Note: the PDK is modified. The flow below ran on IHP SG13G2 with a modified .lib file, in which the cells' delays, pin capacitances and power were randomly rescaled. The results are therefore not those of the original IHP SG13G2. The other PDK files (.lef, .gds, wire RC) are unchanged.

## src/rtl/imem_boot_loader_pkg.sv

```systemverilog
// Shared types and constants for the instruction-memory boot loader.
// Defines the loader state encoding and the image-format field widths.
package boot_loader_pkg;

  typedef enum logic [2:0] {
    S_LEN_HI,
    S_LEN_LO,
    S_DATA,
    S_CHECK,
    S_RUN,
    S_ERROR
  } state_t;

  localparam int BYTES_PER_WORD = 4;
  localparam int LEN_W          = 16;
  localparam int CHK_W          = 8;

  // Running image checksum: plain byte sum that wraps mod 2**CHK_W.
  function automatic logic [CHK_W-1:0] chk_add(input logic [CHK_W-1:0] sum,
                                               input logic [7:0]       b);
    return sum + CHK_W'(b);
  endfunction

endpackage

```

## src/rtl/imem_boot_loader_word_packer.sv

```systemverilog
// Big-endian byte-to-word packer: the first accepted byte lands in word[31:24].
// word_valid is a combinational pulse on the accept of the last byte of each word.
module imem_word_packer
  import boot_loader_pkg::*;
(
  input  logic        clk,
  input  logic        reset,
  input  logic        clear,
  input  logic        accept,
  input  logic [7:0]  byte_in,
  output logic        word_valid,
  output logic [31:0] word
);

  logic [1:0]  cnt_p0;
  logic [23:0] shreg_p0;

  always_ff @(posedge clk) begin
    if (reset || clear) begin
      cnt_p0 <= '0;
    end else if (accept) begin
      cnt_p0 <= cnt_p0 + 2'd1;
    end
  end

  // Shift register carries data only, so it needs no reset.
  always_ff @(posedge clk) begin
    if (accept) begin
      shreg_p0 <= {shreg_p0[15:0], byte_in};
    end
  end

  assign word_valid = accept && (cnt_p0 == 2'(BYTES_PER_WORD - 1));
  assign word       = {shreg_p0, byte_in};

endmodule

```

## src/rtl/imem_boot_loader.sv

```systemverilog
// Boot sequencer: holds the core in reset, streams a length-prefixed image into
// instruction memory, verifies the byte checksum, then releases the core.
module imem_boot_loader
  import boot_loader_pkg::*;
#(
  parameter int ADDR_W    = 10,
  parameter int MAX_WORDS = 1024
) (
  input  logic              clk,
  input  logic              reset,
  input  logic              load_start,
  input  logic              rx_valid,
  input  logic [7:0]        rx_data,
  output logic              rx_ready,
  output logic              imem_we,
  output logic [ADDR_W-1:0] imem_addr,
  output logic [31:0]       imem_wdata,
  output logic              cpu_reset,
  output logic              done,
  output logic              error
);

  state_t             state;
  logic [7:0]         len_hi;
  logic [LEN_W-1:0]   len_words;
  logic [ADDR_W-1:0]  word_idx;
  logic [CHK_W-1:0]   sum;

  logic               in_load;
  logic               accept;
  logic               pack_accept;
  logic               word_valid;
  logic [31:0]        word;
  logic [LEN_W-1:0]   n_lo;
  logic               last_word;

  assign in_load     = (state == S_LEN_HI) || (state == S_LEN_LO) ||
                       (state == S_DATA)   || (state == S_CHECK);
  // A restart pulse masks the stream so the byte offered alongside it stays pending.
  assign rx_ready    = in_load && !load_start && !reset;
  assign accept      = rx_valid && rx_ready;
  assign pack_accept = accept && (state == S_DATA);
  assign n_lo        = {len_hi, rx_data};
  assign last_word   = word_valid && (LEN_W'(word_idx) == (len_words - LEN_W'(1)));

  imem_word_packer u_packer (
    .clk        (clk),
    .reset      (reset),
    .clear      (load_start),
    .accept     (pack_accept),
    .byte_in    (rx_data),
    .word_valid (word_valid),
    .word       (word)
  );

  always_ff @(posedge clk) begin
    if (reset) begin
      state      <= S_LEN_HI;
      len_hi     <= '0;
      len_words  <= '0;
      word_idx   <= '0;
      sum        <= '0;
      imem_we    <= 1'b0;
      imem_addr  <= '0;
      imem_wdata <= '0;
      cpu_reset  <= 1'b1;
      done       <= 1'b0;
      error      <= 1'b0;
    end else begin
      // Write stage: a completed word reaches memory one cycle after its last byte.
      imem_we <= word_valid;
      if (word_valid) begin
        imem_addr  <= word_idx;
        imem_wdata <= word;
      end

      if (load_start) begin
        state     <= S_LEN_HI;
        word_idx  <= '0;
        sum       <= '0;
        done      <= 1'b0;
        error     <= 1'b0;
        cpu_reset <= 1'b1;
      end else begin
        if (accept && (state != S_CHECK)) begin
          sum <= chk_add(sum, rx_data);
        end
        if (word_valid) begin
          word_idx <= word_idx + ADDR_W'(1);
        end

        case (state)
          S_LEN_HI: begin
            if (accept) begin
              len_hi <= rx_data;
              state  <= S_LEN_LO;
            end
          end
          S_LEN_LO: begin
            if (accept) begin
              len_words <= n_lo;
              if (n_lo > LEN_W'(MAX_WORDS)) begin
                state <= S_ERROR;
                error <= 1'b1;
              end else if (n_lo == '0) begin
                state <= S_CHECK;
              end else begin
                state <= S_DATA;
              end
            end
          end
          S_DATA: begin
            if (last_word) begin
              state <= S_CHECK;
            end
          end
          S_CHECK: begin
            // The last write strobe is already out by the time CHK can be accepted,
            // so releasing the core here never races the final memory write.
            if (accept) begin
              if (rx_data == sum) begin
                state     <= S_RUN;
                cpu_reset <= 1'b0;
                done      <= 1'b1;
              end else begin
                state <= S_ERROR;
                error <= 1'b1;
              end
            end
          end
          S_RUN, S_ERROR: begin
          end
          default: begin
            state <= S_LEN_HI;
          end
        endcase
      end
    end
  end

endmodule

```

## config.mk

```make
export PLATFORM = ihp-sg13g2
export DESIGN_NAME = imem_boot_loader
export DESIGN_NICKNAME = d
export VERILOG_FILES = /design/src/rtl/imem_boot_loader_pkg.sv /design/src/rtl/imem_boot_loader_word_packer.sv /design/src/rtl/imem_boot_loader.sv
export SDC_FILE = /design/constraint.sdc
export NUM_CORES = 1
export LEC_CHECK = 0
export BUFFER_PORTS_ARGS = -buffer_cell sg13g2_buf_1
export CAP_MARGIN = 10
export CORE_UTILIZATION = 60
export CTS_BUF_LIST = sg13g2_buf_4
export CTS_CLUSTER_SIZE = 6
export DETAILED_ROUTE_END_ITERATION = 8
export LIB_FILES = /design/modified/sg13g2_stdcell_typ_1p20V_25C.lib
export PLACE_DENSITY_LB_ADDON = 0.1
export RECOVER_POWER = 50
export SYNTH_ARGS = -nofsm -noshare
export SYNTH_HDL_FRONTEND = slang
export SYNTH_SLANG_ARGS = --single-unit
export TNS_END_PERCENT = 30
```

## constraint.sdc

```tcl
create_clock -name clk -period 3.3 [get_ports clk]
set_input_delay 0.66 -clock clk [delete_from_list [all_inputs] [get_ports clk]]
set_output_delay 0.66 -clock clk [all_outputs]
set_load 0.05 [all_outputs]
```

## ihp-sg13g2_excerpts/config.mk

```make
# From ihp-sg13g2/config.mk (excerpt)
# The design's config.mk overrides what is set with ?=.
export DONT_USE_CELLS += \
sg13g2_lgcp_1 \
sg13g2_sighold \
sg13g2_slgcp_1 \
sg13g2_dfrbp_2
export CORE_MARGIN ?= 17.5
export PLACE_DENSITY ?= 0.65
export MIN_ROUTING_LAYER    ?= Metal2
export MAX_ROUTING_LAYER    ?= Metal5
```

## ihp-sg13g2_excerpts/tech.lef

```lef
# From ihp-sg13g2/lef/sg13g2_tech.lef (excerpt)
LAYER Metal2
  TYPE ROUTING ;
  DIRECTION VERTICAL ;
  PITCH 0.48 ;
  WIDTH 0.20 ;
END Metal2
LAYER Metal3
  TYPE ROUTING ;
  DIRECTION HORIZONTAL ;
  PITCH 0.42 ;
  WIDTH 0.20 ;
END Metal3
LAYER Metal4
  TYPE ROUTING ;
  DIRECTION VERTICAL ;
  PITCH 0.48 ;
  WIDTH 0.20 ;
END Metal4
LAYER Metal5
  TYPE ROUTING ;
  DIRECTION HORIZONTAL ;
  PITCH 0.42 ;
  WIDTH 0.20 ;
END Metal5
# From ihp-sg13g2/lef/sg13g2_stdcell.lef (excerpt)
SITE CoreSite
  CLASS CORE ;
  SIZE 0.48 BY 3.78 ;
END CoreSite
```

## ihp-sg13g2_excerpts/setRC.tcl

```tcl
# From ihp-sg13g2/setRC.tcl (excerpt)
# kohm/um and pF/um, for estimates until the routed wires are extracted.
set_layer_rc -layer Metal2 -resistance 2.53519E-03 -capacitance 1.69121E-04
set_layer_rc -layer Metal3 -resistance 1.54329E-03 -capacitance 1.82832E-04
set_layer_rc -layer Metal4 -resistance 6.31424E-04 -capacitance 1.66454E-04
set_layer_rc -layer Metal5 -resistance 6.84051E-04 -capacitance 8.57431E-05
set_wire_rc -signal -resistance 2.07259E-03 -capacitance 1.73072E-04
set_wire_rc -clock -resistance 2.48603E-03 -capacitance 1.44812E-04
```

## ihp-sg13g2_excerpts/modified/cells.lib

```liberty
/* modified .lib: these are not the original PDK's values */
/* Excerpt of the modified library that the flow read. It holds, for a selection of cell families,
   the type with the most instances after synthesis (run 1). It also covers part of the worst setup
   path after layout (run 1). Some of that path's arcs have their delay table, with only the index
   points near the path's slews and loads. Where several tables fit an arc's edges, the slowest sets
   its delay; tables that set no delay on this path are left out. Further tables are examples, with
   their first few index points only. Other cells, attributes and tables are omitted. */
/* /design/modified/sg13g2_stdcell_typ_1p20V_25C.lib (modified) */
library (sg13g2_stdcell_typ_1p20V_25C) {
  delay_model : table_lookup;
  capacitive_load_unit (1,pf);
  leakage_power_unit : "1pW";
  time_unit : "1ns";
  voltage_unit : "1V";
  nom_voltage : 1.2;
  power_lut_template (POWER_7x7ds1) {
    variable_1 : input_transition_time;
    variable_2 : total_output_net_capacitance;
  }
  lu_table_template (TIMING_DELAY_7x7ds1) {
    variable_1 : input_net_transition;
    variable_2 : total_output_net_capacitance;
  }
  power_lut_template (passive_POWER_7x1ds1) {
    variable_1 : input_transition_time;
  }
  cell (sg13g2_a21oi_1) {
    area : 9.072;
    cell_leakage_power : 84.713;
    pin (Y) {
      direction : "output";
      function : "!((A1*A2)+B1)";
      timing () {
        related_pin : "A1";
        timing_sense : negative_unate;
        timing_type : combinational;
        cell_rise (TIMING_DELAY_7x7ds1) {
          index_1 ("0.0186, 0.0966, 0.174");
          index_2 ("0.001, 0.0234, 0.039");
          values ( \
            "0.064267, 0.244823, 0.368168", \
            "0.0995275, 0.289292, 0.413218", \
            "0.118829, 0.326679, 0.452182" \
          );
        }
      }
    }
    pin (A1) {
      direction : "input";
      capacitance : 0.00277281;
    }
    pin (A2) {
      direction : "input";
      capacitance : 0.00280553;
    }
    pin (B1) {
      direction : "input";
      capacitance : 0.00264803;
    }
  }
  cell (sg13g2_and2_1) {
    area : 9.072;
    cell_leakage_power : 93.5748;
    pin (X) {
      direction : "output";
      function : "(A*B)";
    }
    pin (A) {
      direction : "input";
      capacitance : 0.0030765;
    }
    pin (B) {
      direction : "input";
      capacitance : 0.00306871;
    }
  }
  cell (sg13g2_and2_2) {
    area : 10.8864;
    pin (X) {
      direction : "output";
      function : "(A*B)";
      timing () {
        related_pin : "B";
        timing_sense : positive_unate;
        timing_type : combinational;
        cell_rise (TIMING_DELAY_7x7ds1) {
          index_1 ("0.3294, 0.6408");
          index_2 ("0.001, 0.0468");
          values ( \
            "0.216136, 0.316082", \
            "0.280258, 0.389195" \
          );
        }
      }
    }
    pin (A) {
      direction : "input";
      capacitance : 0.00307175;
    }
    pin (B) {
      direction : "input";
      capacitance : 0.0030894;
    }
  }
  cell (sg13g2_buf_1) {
    area : 7.2576;
    cell_leakage_power : 56.2617;
    pin (X) {
      direction : "output";
      function : "A";
      timing () {
        related_pin : "A";
        timing_sense : positive_unate;
        timing_type : combinational;
        cell_fall (TIMING_DELAY_7x7ds1) {
          index_1 ("0.174, 0.3294");
          index_2 ("0.001, 0.0234, 0.039");
          values ( \
            "0.156023, 0.241927, 0.293813", \
            "0.196433, 0.287992, 0.339737" \
          );
        }
      }
    }
    pin (A) {
      direction : "input";
      capacitance : 0.00235393;
    }
  }
  cell (sg13g2_dfrbpq_1) {
    area : 48.9888;
    cell_leakage_power : 367.572;
    pin (Q) {
      direction : "output";
      function : "IQ";
      timing () {
        related_pin : "CLK";
        timing_sense : non_unate;
        timing_type : rising_edge;
        cell_fall (TIMING_DELAY_7x7ds1) {
          index_1 ("0.0186, 0.0966");
          index_2 ("0.0234, 0.039, 0.0648");
          values ( \
            "0.378504, 0.441153, 0.544555", \
            "0.446804, 0.509701, 0.613049" \
          );
        }
      }
    }
    pin (CLK) {
      direction : "input";
      capacitance : 0.00329592;
      internal_power () {
        rise_power (passive_POWER_7x1ds1) {
          index_1 ("0.0186, 0.0966, 0.174");
          values ( \
            "0.0109363, 0.0105539, 0.01058" \
          );
        }
      }
    }
    pin (D) {
      direction : "input";
      capacitance : 0.00168935;
    }
    pin (RESET_B) {
      direction : "input";
      capacitance : 0.00605313;
    }
    ff (IQ,IQN) {
      clear : "RESET_B'";
      clocked_on : "CLK";
      next_state : "D";
    }
  }
  cell (sg13g2_inv_1) {
    area : 5.4432;
    cell_leakage_power : 33.3917;
    pin (Y) {
      direction : "output";
      function : "!(A)";
      timing () {
        related_pin : "A";
        timing_sense : negative_unate;
        timing_type : combinational;
        cell_rise (TIMING_DELAY_7x7ds1) {
          index_1 ("0.0186, 0.0966");
          index_2 ("0.001, 0.0234");
          values ( \
            "0.0197421, 0.081501", \
            "0.0382401, 0.122284" \
          );
        }
      }
    }
    pin (A) {
      direction : "input";
      capacitance : 0.00260938;
    }
  }
  cell (sg13g2_mux2_1) {
    area : 18.144;
    cell_leakage_power : 231.559;
    pin (X) {
      direction : "output";
      function : "(!S*A0)+(S*A1)";
      timing () {
        related_pin : "A0";
        timing_sense : positive_unate;
        timing_type : combinational;
        cell_rise (TIMING_DELAY_7x7ds1) {
          index_1 ("0.0186, 0.0966, 0.174");
          index_2 ("0.001, 0.0234, 0.039");
          values ( \
            "0.14075, 0.266564, 0.345647", \
            "0.20402, 0.330426, 0.409681", \
            "0.247074, 0.375072, 0.454581" \
          );
        }
      }
      internal_power () {
        related_pin : "S";
        rise_power (POWER_7x7ds1) {
          index_1 ("0.0186, 0.0966, 0.174");
          index_2 ("0.001, 0.0234, 0.039");
          values ( \
            "0.0139782, 0.0145643, 0.0146067", \
            "0.0138376, 0.014394, 0.0144839", \
            "0.0137895, 0.0142369, 0.0143317" \
          );
        }
      }
    }
    pin (A0) {
      direction : "input";
      capacitance : 0.00325324;
    }
    pin (A1) {
      direction : "input";
      capacitance : 0.00337499;
    }
    pin (S) {
      direction : "input";
      capacitance : 0.00590886;
    }
  }
  cell (sg13g2_nand2_1) {
    area : 7.2576;
    cell_leakage_power : 61.7467;
    pin (Y) {
      direction : "output";
      function : "!(A*B)";
      internal_power () {
        related_pin : "B";
        rise_power (POWER_7x7ds1) {
          index_1 ("0.0186, 0.0966");
          index_2 ("0.001, 0.0234");
          values ( \
            "0.00232096, 0.00249651", \
            "0.00213945, 0.00233454" \
          );
        }
      }
    }
    pin (A) {
      direction : "input";
      capacitance : 0.00369399;
    }
    pin (B) {
      direction : "input";
      capacitance : 0.00381199;
    }
  }
  cell (sg13g2_nand4_1) {
    area : 10.8864;
    pin (Y) {
      direction : "output";
      function : "!(A*B*C*D)";
      timing () {
        related_pin : "D";
        timing_sense : negative_unate;
        timing_type : combinational;
        cell_fall (TIMING_DELAY_7x7ds1) {
          index_1 ("0.174, 0.3294, 0.6408");
          index_2 ("0.001, 0.0234, 0.039");
          values ( \
            "0.155595, 0.385526, 0.537367", \
            "0.187563, 0.435438, 0.591097", \
            "0.23079, 0.519524, 0.685849" \
          );
        }
      }
    }
    pin (A) {
      direction : "input";
      capacitance : 0.00367492;
    }
    pin (B) {
      direction : "input";
      capacitance : 0.00385324;
    }
    pin (C) {
      direction : "input";
      capacitance : 0.00387721;
    }
    pin (D) {
      direction : "input";
      capacitance : 0.00383916;
    }
  }
  cell (sg13g2_nor2_1) {
    area : 7.2576;
    cell_leakage_power : 36.4863;
    pin (Y) {
      direction : "output";
      function : "!(A+B)";
      timing () {
        related_pin : "B";
        timing_sense : negative_unate;
        timing_type : combinational;
        cell_rise (TIMING_DELAY_7x7ds1) {
          index_1 ("0.0966, 0.174");
          index_2 ("0.001, 0.0234");
          values ( \
            "0.0985579, 0.343388", \
            "0.119439, 0.399599" \
          );
        }
      }
    }
    pin (A) {
      direction : "input";
      capacitance : 0.00337515;
    }
    pin (B) {
      direction : "input";
      capacitance : 0.00324016;
    }
  }
  cell (sg13g2_nor2b_1) {
    area : 9.072;
    pin (Y) {
      direction : "output";
      function : "!(A+!B_N)";
      timing () {
        related_pin : "A";
        timing_sense : negative_unate;
        timing_type : combinational;
        cell_rise (TIMING_DELAY_7x7ds1) {
          index_1 ("0.0966, 0.174, 0.3294, 0.6408");
          index_2 ("0.001, 0.0234, 0.039");
          values ( \
            "0.0984494, 0.343678, 0.496257", \
            "0.119342, 0.400195, 0.55518", \
            "0.147837, 0.498533, 0.669297", \
            "0.186233, 0.647072, 0.857787" \
          );
        }
      }
    }
    pin (A) {
      direction : "input";
      capacitance : 0.00324506;
    }
    pin (B_N) {
      direction : "input";
      capacitance : 0.00251518;
    }
  }
  cell (sg13g2_o21ai_1) {
    area : 9.072;
    cell_leakage_power : 107.644;
    pin (Y) {
      direction : "output";
      function : "!((A1+A2)*B1)";
      timing () {
        related_pin : "A1";
        timing_sense : negative_unate;
        timing_type : combinational;
        cell_rise (TIMING_DELAY_7x7ds1) {
          index_1 ("0.0186, 0.0966, 0.174");
          index_2 ("0.001, 0.0234, 0.039");
          values ( \
            "0.0802098, 0.268352, 0.397181", \
            "0.114418, 0.307238, 0.436406", \
            "0.136661, 0.340518, 0.470159" \
          );
        }
      }
    }
    pin (A1) {
      direction : "input";
      capacitance : 0.00418072;
    }
    pin (A2) {
      direction : "input";
      capacitance : 0.00414234;
    }
    pin (B1) {
      direction : "input";
      capacitance : 0.00397994;
    }
  }
  cell (sg13g2_or2_1) {
    area : 9.072;
    cell_leakage_power : 68.937;
    pin (X) {
      direction : "output";
      function : "(A+B)";
      timing () {
        related_pin : "A";
        timing_sense : positive_unate;
        timing_type : combinational;
        cell_rise (TIMING_DELAY_7x7ds1) {
          index_1 ("0.0186, 0.0966");
          index_2 ("0.001, 0.0234, 0.039");
          values ( \
            "0.0845501, 0.183511, 0.248661", \
            "0.140296, 0.240042, 0.305271" \
          );
        }
      }
    }
    pin (A) {
      direction : "input";
      capacitance : 0.00286375;
    }
    pin (B) {
      direction : "input";
      capacitance : 0.00266466;
    }
  }
  cell (sg13g2_tiehi) {
    area : 7.2576;
    cell_leakage_power : 41.2269;
    pin (L_HI) {
      direction : "output";
      function : "1";
    }
  }
  cell (sg13g2_xnor2_1) {
    area : 14.5152;
    cell_leakage_power : 140.232;
    pin (Y) {
      direction : "output";
      function : "!(A^B)";
    }
    pin (A) {
      direction : "input";
      capacitance : 0.0075332;
    }
    pin (B) {
      direction : "input";
      capacitance : 0.00681834;
    }
  }
  cell (sg13g2_xor2_1) {
    area : 14.5152;
    pin (X) {
      direction : "output";
      function : "(A^B)";
      timing () {
        related_pin : "B";
        timing_sense : positive_unate;
        timing_type : combinational;
        when : "!A";
        cell_fall (TIMING_DELAY_7x7ds1) {
          index_1 ("0.0966, 0.174, 0.3294");
          index_2 ("0.001, 0.0234");
          values ( \
            "0.154806, 0.240857", \
            "0.184138, 0.272354", \
            "0.225722, 0.318245" \
          );
        }
      }
    }
    pin (A) {
      direction : "input";
      capacitance : 0.00769866;
    }
    pin (B) {
      direction : "input";
      capacitance : 0.00688172;
    }
  }
}
```

The following results are with the modified .lib, not the original.
# Word-level counts from Yosys, hierarchy flattened
# Cells that the tools add are included.
# word_totals
ff_bits	117
inputBits	12
word_cells	71
# classes
add_sub_neg	4
order_cmp	1
eq_ne	15
mux	13
bitwise	2
n_reduce_logical	23
# ops
operator	n
$eq 10x16->1	1
$gt 16x11->1 const B	1
$logic_not 16->1	1
$sub 16x1->16 const B	1
$mux 3	5
$pmux 3 s5	1
$add 10x1->10 const B	1
$ne 2x2->1 const B	5
$reduce_and 5->1	2
$reduce_and 3->1	3
$add 8x8->8	1
$eq 8x8->1	1
$logic_and 1x1->1	7
$eq 3x2->1 const B	2
$eq 3x3->1 const B	2
$mux 1	6
$logic_or 1x1->1	4
$reduce_or 2->1	2
$eq 3x1->1 const B	1
$logic_not 3->1	1
$ne 3x2->1 const B	1
$add 2x1->2 const B	1
$eq 2x2->1 const B	1
$logic_not 1->1	2
4 further kinds	5

# Longest topological paths before layout
# Gate-level depths: netlist (run 1).
# logic_depth
word_depth	12
ltp_mapped	10

# Cells and area by module
# A second synthesis (run 1) with hierarchy kept.
# hier_totals
hier_cells	585
hier_area_um2	10539.8
# modules_own_cells
mod	n_inst	cells_per_inst	area_each_um2
imem_boot_loader	1	517	8542.1
imem_word_packer	1	68	1997.7

# Worst setup path after synthesis (run 1)
# OpenSTA, ideal clock, no wires.
# synth_path
path_type	input port to flip-flop
start	in rx_data[1]
end	reg sum[7]
setup_ps	231
arrival_time_ps	2437
setup_slack_ps	632
cell_stages	8
path_buffers	1
path_cell_list	buf_8 > a22oi_1 > nor2_2 > o21ai_1 > nor3_1 > nor3_1 > mux2_2 > mux2_1
# synth_between
elab_chain_len	1
# synth_lines
element	line_no	text
start, declared	imem_boot_loader.sv:13	input logic [7:0] rx_data,
$add 8x8->8	imem_boot_loader_pkg.sv:21	return sum + CHK_W'(b);
end signal, assigned	imem_boot_loader.sv:86	sum <= chk_add(sum, rx_data);
end, declared	imem_boot_loader.sv:27	logic [CHK_W-1:0] sum;
# Every way passes these cells.
# A chain may end at the register's enable or synchronous reset.

# Worst setup path after layout (run 1)
# layout_path
start	reg state[0]
end	reg word_idx[8]
# layout_between
elab_chain_len	9
# layout_lines
element	line_no	text
start, declared	imem_boot_loader.sv:23	state_t state;
start signal, assigned	imem_boot_loader.sv:58	state <= S_LEN_HI;
start signal, assigned	imem_boot_loader.sv:78	state <= S_LEN_HI;
start signal, assigned	imem_boot_loader.sv:96	state <= S_LEN_LO;
$eq 3x1->1 / $logic_not 3->1 (equally long branches)	imem_boot_loader.sv:37	assign in_load = (state == S_LEN_HI) || (state == S_LEN_LO) ||
$logic_or 1x1->1 (2 in series)	imem_boot_loader.sv:37	
$logic_or 1x1->1	imem_boot_loader.sv:38	(state == S_DATA) || (state == S_CHECK);
$logic_and 1x1->1 (2 in series)	imem_boot_loader.sv:40	assign rx_ready = in_load && !load_start && !reset;
$logic_and 1x1->1	imem_boot_loader.sv:41	assign accept = rx_valid && rx_ready;
$logic_and 1x1->1 *	imem_boot_loader.sv:42	assign pack_accept = accept && (state == S_DATA);
$logic_and 1x1->1 *	imem_boot_loader_word_packer.sv:33	assign word_valid = accept && (cnt_p0 == 2'(BYTES_PER_WORD - 1));
end signal, assigned	imem_boot_loader.sv:89	word_idx <= word_idx + ADDR_W'(1);
end, declared	imem_boot_loader.sv:26	logic [ADDR_W-1:0] word_idx;
# Mark *: on every way between the ends. The rest lies on a longest branch, timed or not.

# Use of the excerpt's cells after synthesis (run 1)
# synth_cell_usage
cell	n	area_um2
nand2_1	139	1008.8
dfrbpq_1	117	5731.7
a21oi_1	71	644.1
mux2_1	36	653.2
nor2_1	34	246.8
buf_1	31	225.0
xnor2_1	22	319.3
o21ai_1	15	136.1
xor2_1	12	174.2
nor2b_1	11	99.8
inv_1	10	54.4
and2_1	8	72.6
or2_1	6	54.4
nand4_1	3	32.7
and2_2	1	10.9
tiehi	1	7.3
other types (21)	77	954.3
all cells	594	10425.5

# Worst setup path after layout (run 1), arc by arc
# With extracted wires. A load is pins plus wire; the timer also models wire resistance, so a delay can differ from the table's value at that load.
# layout_launch
path_type	flip-flop to flip-flop
launch_clock_arrival_ns	0.6150
# layout_path_arcs
cell	pins	edges	wire_delay_in_ns	input_transition_ns	load_cap_pF	arc_delay_ns
dfrbpq_1	CLK -> Q	rise -> fall	0.0000	0.0591	0.0402	0.4809
nor2b_1	A -> Y	fall -> rise	0.0007	0.2316	0.0234	0.4370
nand4_1	D -> Y	rise -> fall	0.0003	0.3860	0.0063	0.2560
buf_1	A -> X	fall -> fall	0.0000	0.1862	0.0175	0.2227
nor4_1	B -> Y	fall -> rise	0.0003	0.0970	0.0118	0.4489
and2_2	B -> X	rise -> rise	0.0000	0.4487	0.0258	0.2964
nand3_1	C -> Y	rise -> fall	0.0004	0.0914	0.0092	0.1631
xor2_1	B -> X	fall -> fall	0.0001	0.1776	0.0040	0.1970
nor2_1	B -> Y	fall -> rise	0.0000	0.0973	0.0027	0.1175
# layout_capture
arrival_time_ns	3.2365
required_ns	3.6733
setup_slack_ns	0.4368

The following results are with the modified .lib, not the original.
==> out/metrics.yaml, run 1 <==
power_density_nw_per_um2: 288.3
drive_gt1_share_pct: 8.816
die_area_um2: 27830
crit_type: "reg2reg"
hold_violations: 0
cts_max_level: 5
drt-pass1-iter-count: 4
ant_nets: 0
grt_overflow: 0
cts_sinks: 117
drcViolationCount: 0
synth-warning-count: 1
post-route-min-period_ns: 2.863
grt_max_degree: 17
clock_latency_ns: 0.62
postCtsSetupRepairBufs: 0
final_cells: 828
tap_cells: 0
rsz0062_at_grt: "false"
io_pins: 59
clk_pin_slew_ns: 0.06
initial_core_util_pct: 61.68
routed_via_density: 5.432
p_leak_nw: 231.2
slew_headroom_pct: 73.09
layout_commonest_cell: "nand2_1"
diodes: 0
wl_per_cell_um: 22.47
postCtsHoldBufs: 0
drv_fanout: 1
ys.flop_type: "dfrbpq_1"
syn_inst: 594
cts_buffers: 49
syn-cell-area_um2: 10430
cts.repair.resized: 0
yosysSeqAreaShare_pct: 54.98
ys_types: 37
gp_congestion: 0.4782
min_from: "rx_data[6]"
start_kind: "register"
violations: "max-fanout violations"
clockBufferDepth: 3
max-cap-violations: 0
grt_use_total_pct: 9.309
cp_max_fo: 8
first_global_vias: 4677
fp.dieH_um: 166.8
worst_slew_pin_slew_ns: 0.6748
status: "complete, but fails checks"
nets: 831
antenna_found_initial: 0
final_cell_mix: "nand2_1 (139), dfrbpq_1 (117), tiehi (117), buf_1 (102), a21oi_1 (71)"
peakVddDrop_mv: 2.019
drt_wl_total_mm: 18.60
root_buffer: "buf_4"
area_growth_pct: 19.32
maxSlewViolCount: 0
dr_total_vias: 4498
hold_class: "in2reg"
synth-seq-cells: 117
cp.required_ns: 3.67
r2r-start: "state[0]"
end_kind: "register"
worstPathArrival_ns: 3.24
placed_cells: 768
final.setup.tns_ns: 0
syn_area_per_cell_um2: 17.55
grt_pass1_wl_mm: 29.97
cts_tree: "done"
first_iter_violations: 294
setup_viol: 0
coreArea_um2: 16900
fmax_mhz: 349.3
finClkSkew_ns: 0.02078
die_width_um: 166.8
startpoint: "state[0]"
port_buffers: 58
dp_hpwl_mm: 13.96
fin_crit_sh_pct: 86.76
rows: 34
==> through the flow <==
| stage | setup WS (ns) | utilization (%) | hold slack (ns) | power (mW) | instance area (um2) |
|---|---|---|---|---|---|
| after global placement | 0.3362 | 68.62 | 0.4765 | 2.051 | 11600 |
| after CTS | 0.6658 | 73.78 | 0.4658 | 3.592 | 12470 |
| after floorplan | 0.6319 | - | 0.4892 | 2.034 | 11270 |
| after detailed placement | 0.3477 | 68.62 | 0.4984 | 2.053 | 11600 |
| final | 0.4368 | 73.59 | 0.4847 | 3.587 | 12440 |
| after global routing | 0.2142 | 73.59 | 0.4349 | 3.689 | 12440 |
==> layout make-up <==
class | count | area, um2
clock buffers | 60 | 870.9
fillers | 783 | 4463
inverters | 11 | 59.88
multi-input cells | 417 | 4151
flip-flops and latches | 117 | 5732
tie cells | 117 | 849.1
repair buffers | 106 | 776.6
==> cells by family after synthesis <==
kind of cell	Yosys count	share of synthesized area, %
simple gates	250	20.03
flops	117	54.98
compound gates	96	8.771
buf+inv	59	4.960
mux	37	6.457
xor+xnor	34	4.734
other cells	1	0.06961
==> cells in the mapped netlist, types with 2 or more instances <==
| library cell | number | area, um2 |
|---|---|---|
| a21o_1 | 2 | 25.40 |
| a21oi_1 | 71 | 644.1 |
| a221oi_1 | 6 | 87.09 |
| a22oi_1 | 2 | 21.70 |
| and2_1 | 8 | 72.58 |
| and3_1 | 2 | 25.40 |
| buf_1 | 31 | 225.0 |
| buf_2 | 10 | 90.72 |
| buf_4 | 4 | 58.06 |
| buf_8 | 3 | 70.76 |
| dfrbpq_1 | 117 | 5732 |
| inv_1 | 10 | 54.43 |
| mux2_1 | 36 | 653.2 |
| nand2_1 | 139 | 1009 |
| nand2b_1 | 7 | 63.50 |
| nand3_1 | 8 | 72.58 |
| nand3b_1 | 3 | 38.10 |
| nand4_1 | 3 | 32.66 |
| nor2_1 | 34 | 246.8 |
| nor2_2 | 3 | 32.66 |
| nor2b_1 | 11 | 99.79 |
| nor2b_2 | 2 | 25.40 |
| nor3_1 | 5 | 45.36 |
| nor3_2 | 2 | 32.66 |
| nor4_1 | 5 | 54.43 |
| nor4_2 | 3 | 65.32 |
| o21ai_1 | 15 | 136.1 |
| or2_1 | 6 | 54.43 |
| or3_1 | 5 | 63.50 |
| or4_1 | 2 | 29.03 |
| xnor2_1 | 22 | 319.3 |
| xor2_1 | 12 | 174.2 |
==> sequential cells by signal, indices dropped and copies added, names as in the netlist <==
signal and cells:
imem_addr 10, done 1, state 3, word_idx 10, error 1, len_words 16, len_hi 8, imem_wdata 32
sum 8, u_packer.shreg_p0 24, imem_we 1, u_packer.cnt_p0 2, cpu_reset 1
==> critical path: stages, from the launching register on <==
cell	delay, ns
dfrbpq_1	0.48
nor2b_1	0.44
nand4_1	0.26
buf_1	0.22
nor4_1	0.45
and2_2	0.30
nand3_1	0.16
xor2_1	0.20
nor2_1	0.12
==> power by group <==
part / switching (mW) / internal (mW)
sequential: 0.00929 / 1.90
combinational: 0.0691 / 0.0458
clock: 0.449 / 1.11
==> final timing paths <==
| check | depth (start not counted) | slack [ns] | end |
|---|---|---|---|
| max | 8 | 0.44 | word_idx[8] |
| max reg2reg | 8 | 0.44 | word_idx[8] |
| min reg2reg | 2 | 0.52 | done |
| min | 3 | 0.48 | len_words[6] |
==> per-layer routing <==
layer	wire length, um	global-route usage (%)
Metal2	10320	25.29
Metal3	7686	13.23
Metal4	597	0.2127
Metal5	0	0
Note: power is estimated with default switching activity, not from simulation.
==> run 2: changes to the inputs <==
--- a/config.mk
+++ b/config.mk
@@ -14,6 +14,7 @@
 export LIB_FILES = /design/modified/sg13g2_stdcell_typ_1p20V_25C.lib
 export PLACE_DENSITY_LB_ADDON = 0.1
 export RECOVER_POWER = 50
+export REMOVE_ABC_BUFFERS = 1
 export SYNTH_ARGS = -nofsm -noshare
 export SYNTH_HDL_FRONTEND = slang
 export SYNTH_SLANG_ARGS = --single-unit
The following results are with the modified .lib, not the original.
==> run 2 against run 1 <==
- critical path type unchanged
- final cell count fell by 0.12%
- via count shrank 0.89%
- routed wire length is 3.8% lower
- the flow still finishes with violations (max-fanout violations)
- die area stayed put
- clock-buffer cell count unchanged
- critical path depth unchanged
- power shrank 0.15%
- utilization up 0.097 points
- combinational power about the same
- largest cell class unchanged
- critical endpoint is now imem_wdata[24]
==> out/metrics.yaml, run 2 (synthesized netlist as in run 1, its figures left out) <==
status: "complete, but fails checks"
violations: "max-fanout violations"
placed_cells: 767  # -0.13%
hold_violations: 0  # unchanged
clockBufferDepth: 3  # unchanged
peakVddDrop_mv: 2.700  # +34%
r2r_end: "imem_wdata[24]"
power_density_nw_per_um2: 287.5  # -0.28%
drive_gt1_share_pct: 8.706  # -0.11 points
maxSlewViolCount: 0  # unchanged
post-route-min-period_ns: 2.823  # -0.03994 ns
reg2reg_slack_ns: 0.48  # +0.04 ns
largestRegisters: "imem_wdata x32, u_packer.shreg_p0 x24, len_words x16"
grt_max_degree: 17  # unchanged
cp_max_fo: 8  # unchanged
largest_reg_flops: 32  # unchanged
die_width_um: 166.8  # unchanged
grt_pass1_wl_mm: 30.19  # +0.74%
clock_latency_ns: 0.60  # -0.02 ns
hold_class: "in2reg"
reg2reg_depth: 8  # unchanged
dp_hpwl_mm: 13.67  # -2.1%
antenna_found_initial: 0  # unchanged
cts.repair.resized: 0  # unchanged
power_mw: 3.581  # -0.15%
layout_commonest_cell: "nand2_1"
drcViolationCount: 0  # unchanged
drt-pass1-iter-count: 4  # unchanged
cpMostUsedCell: "buf_1"
setup_viol: 0  # unchanged
finClkSkew_ns: 0.01643  # -0.004351 ns
end_kind: "register"
diodes: 0  # unchanged
max-cap-violations: 0  # unchanged
pwr-share-seq_pct: 53.3  # about the same
io_pins: 59  # unchanged
worstPathArrival_ns: 3.16  # -0.08 ns
dr_total_vias: 4458  # -0.89%
area_growth_pct: 19.47
start_kind: "register"
critical-path-slowest-cell: "dfrbpq_1"
clkPwrFrac_pct: 43.4  # -0.2 points
crit_type: "reg2reg"
fin_crit_sh_pct: 85.55  # -1.2 points
drt_wl_total_mm: 17.90  # -3.8%
fp.dieH_um: 166.8  # unchanged
port_buffers: 58  # unchanged
first_iter_violations: 214  # -27%
cts_max_level: 5  # unchanged
swShare_pct: 14.54  # -0.16 points
cts_buffers: 49  # unchanged
die_area_um2: 27830  # unchanged
postCtsHoldBufs: 0  # unchanged
fin_util_pct: 73.69  # +0.097 points
clk_pin_slew_ns: 0.06  # about the same
initial_core_util_pct: 61.68  # unchanged
dpl_worst_slack_ns: 0.2921  # -0.05562 ns
drv_fanout: 1  # unchanged
postCtsSetupRepairBufs: 0  # unchanged
critPathTopFamily: "simple AND/OR/NAND/NOR gates"
seq_area_um2: 5732  # unchanged
routed_via_density: 5.391  # -0.77%
cts_sinks: 117  # unchanged
final_cell_mix: "nand2_1 (139), dfrbpq_1 (117), tiehi (117), buf_1 (104), a21oi_1 (71)"
fin_area_um2: 12460  # +0.13%
root_buffer: "buf_4"
r2r-start: "state[1]"
rows: 34  # unchanged
crit_chain: "nor2b_2 -> nand4_1 -> or2_1 -> inv_1 -> buf_1 -> buf_1 -> nand2_1 -> a21oi_1"
cts_tree: "done"
final_cells: 827  # -0.12%
whs_ns: 0.4366  # -0.04819 ns
nets: 830  # -0.12%
gp_congestion: 0.4877  # +2.0%
setup_ws_ns: 0.4767  # +0.03994 ns
coreArea_um2: 16900  # unchanged
p_sw_mw: 0.5209  # -1.2%
cp.required_ns: 3.64  # -0.03 ns
slew_headroom_pct: 80.16  # +7.1 points
startpoint: "state[1]"
crit_end: "imem_wdata[24]"
max_stage_delay_ns: 0.42  # -0.06 ns
p_leak_nw: 232.3  # +0.47%
rsz0062_at_grt: "false"
wl_per_cell_um: 21.65  # -3.7%
n_fill_cell: 781  # -0.26%
min_from: "rx_data[6]"
fmax_mhz: 354.2  # +1.4%
multi_input_area_um2: 4166  # +0.35%
regMostFlops: "imem_wdata"
worst_slew_pin_slew_ns: 0.4975  # -0.1773 ns
path_depth: 8  # unchanged
path_buf_inv: 3  # +2
final.setup.tns_ns: 0  # unchanged
tap_cells: 0  # unchanged
p_comb_share_pct: 3.3  # about the same
first_global_vias: 4816  # +3.0%
place_area_um2: 11600  # about the same
ant_nets: 0  # unchanged
grt_use_total_pct: 9.139  # -0.17 points
internal-power_mw: 3.060  # about the same
grt_overflow: 0  # unchanged
[run 2: cell types whose count changed in the layout (fill, tap and decap cells not counted), sizes merged]
cell and delta:
buf -1
[run 2: power by group through the flow]
stage / logic (mW) / registers (mW) / clock network, mW
3_3_place_gp: 0.112 / 1.94 / 0
2_1_floorplan: 0.0709 / 1.94 / 0
3_5_place_dp: 0.114 / 1.94 / 0
6_report: 0.117 / 1.91 / 1.56
5_1_grt: 0.130 / 1.91 / 1.65
4_1_cts: 0.115 / 1.91 / 1.57
[run 2: how the worst min path moves through the flow]
stage,cells after the start,end
2_1_floorplan,2,imem_wdata[24]
3_3_place_gp,2,done
3_5_place_dp,2,done
4_1_cts,3,len_words[6]
5_1_grt,3,len_words[6]
6_report,3,len_words[6]
[run 2: final cells by class]
class,instances,area share (%)
inverters,11,0.4807
clock buffers,60,6.992
repair buffers,105,6.249
tie cells,117,6.817
flip-flops and latches,117,46.02
multi-input cells,417,33.44
[run 2: layer usage]
| metal | global-route usage [%] | vias up | wire [um] |
|---|---|---|---|
| Metal2 | 23.56 | 1978 | 9552 |
| Metal3 | 14.04 | 80 | 7841 |
| Metal4 | 0.08179 | 0 | 507 |
| Metal1 | - | 2400 | - |
| Metal5 | 0 | - | 0 |
[run 2: worst register-to-register path, stage by stage, from the launching register on]
cell and delay, ns:
dfrbpq_1 0.42, nor2b_2 0.35, nand4_1 0.29, or2_1 0.35
inv_1 0.24, buf_1 0.29, buf_1 0.33, nand2_1 0.15
a21oi_1 0.15
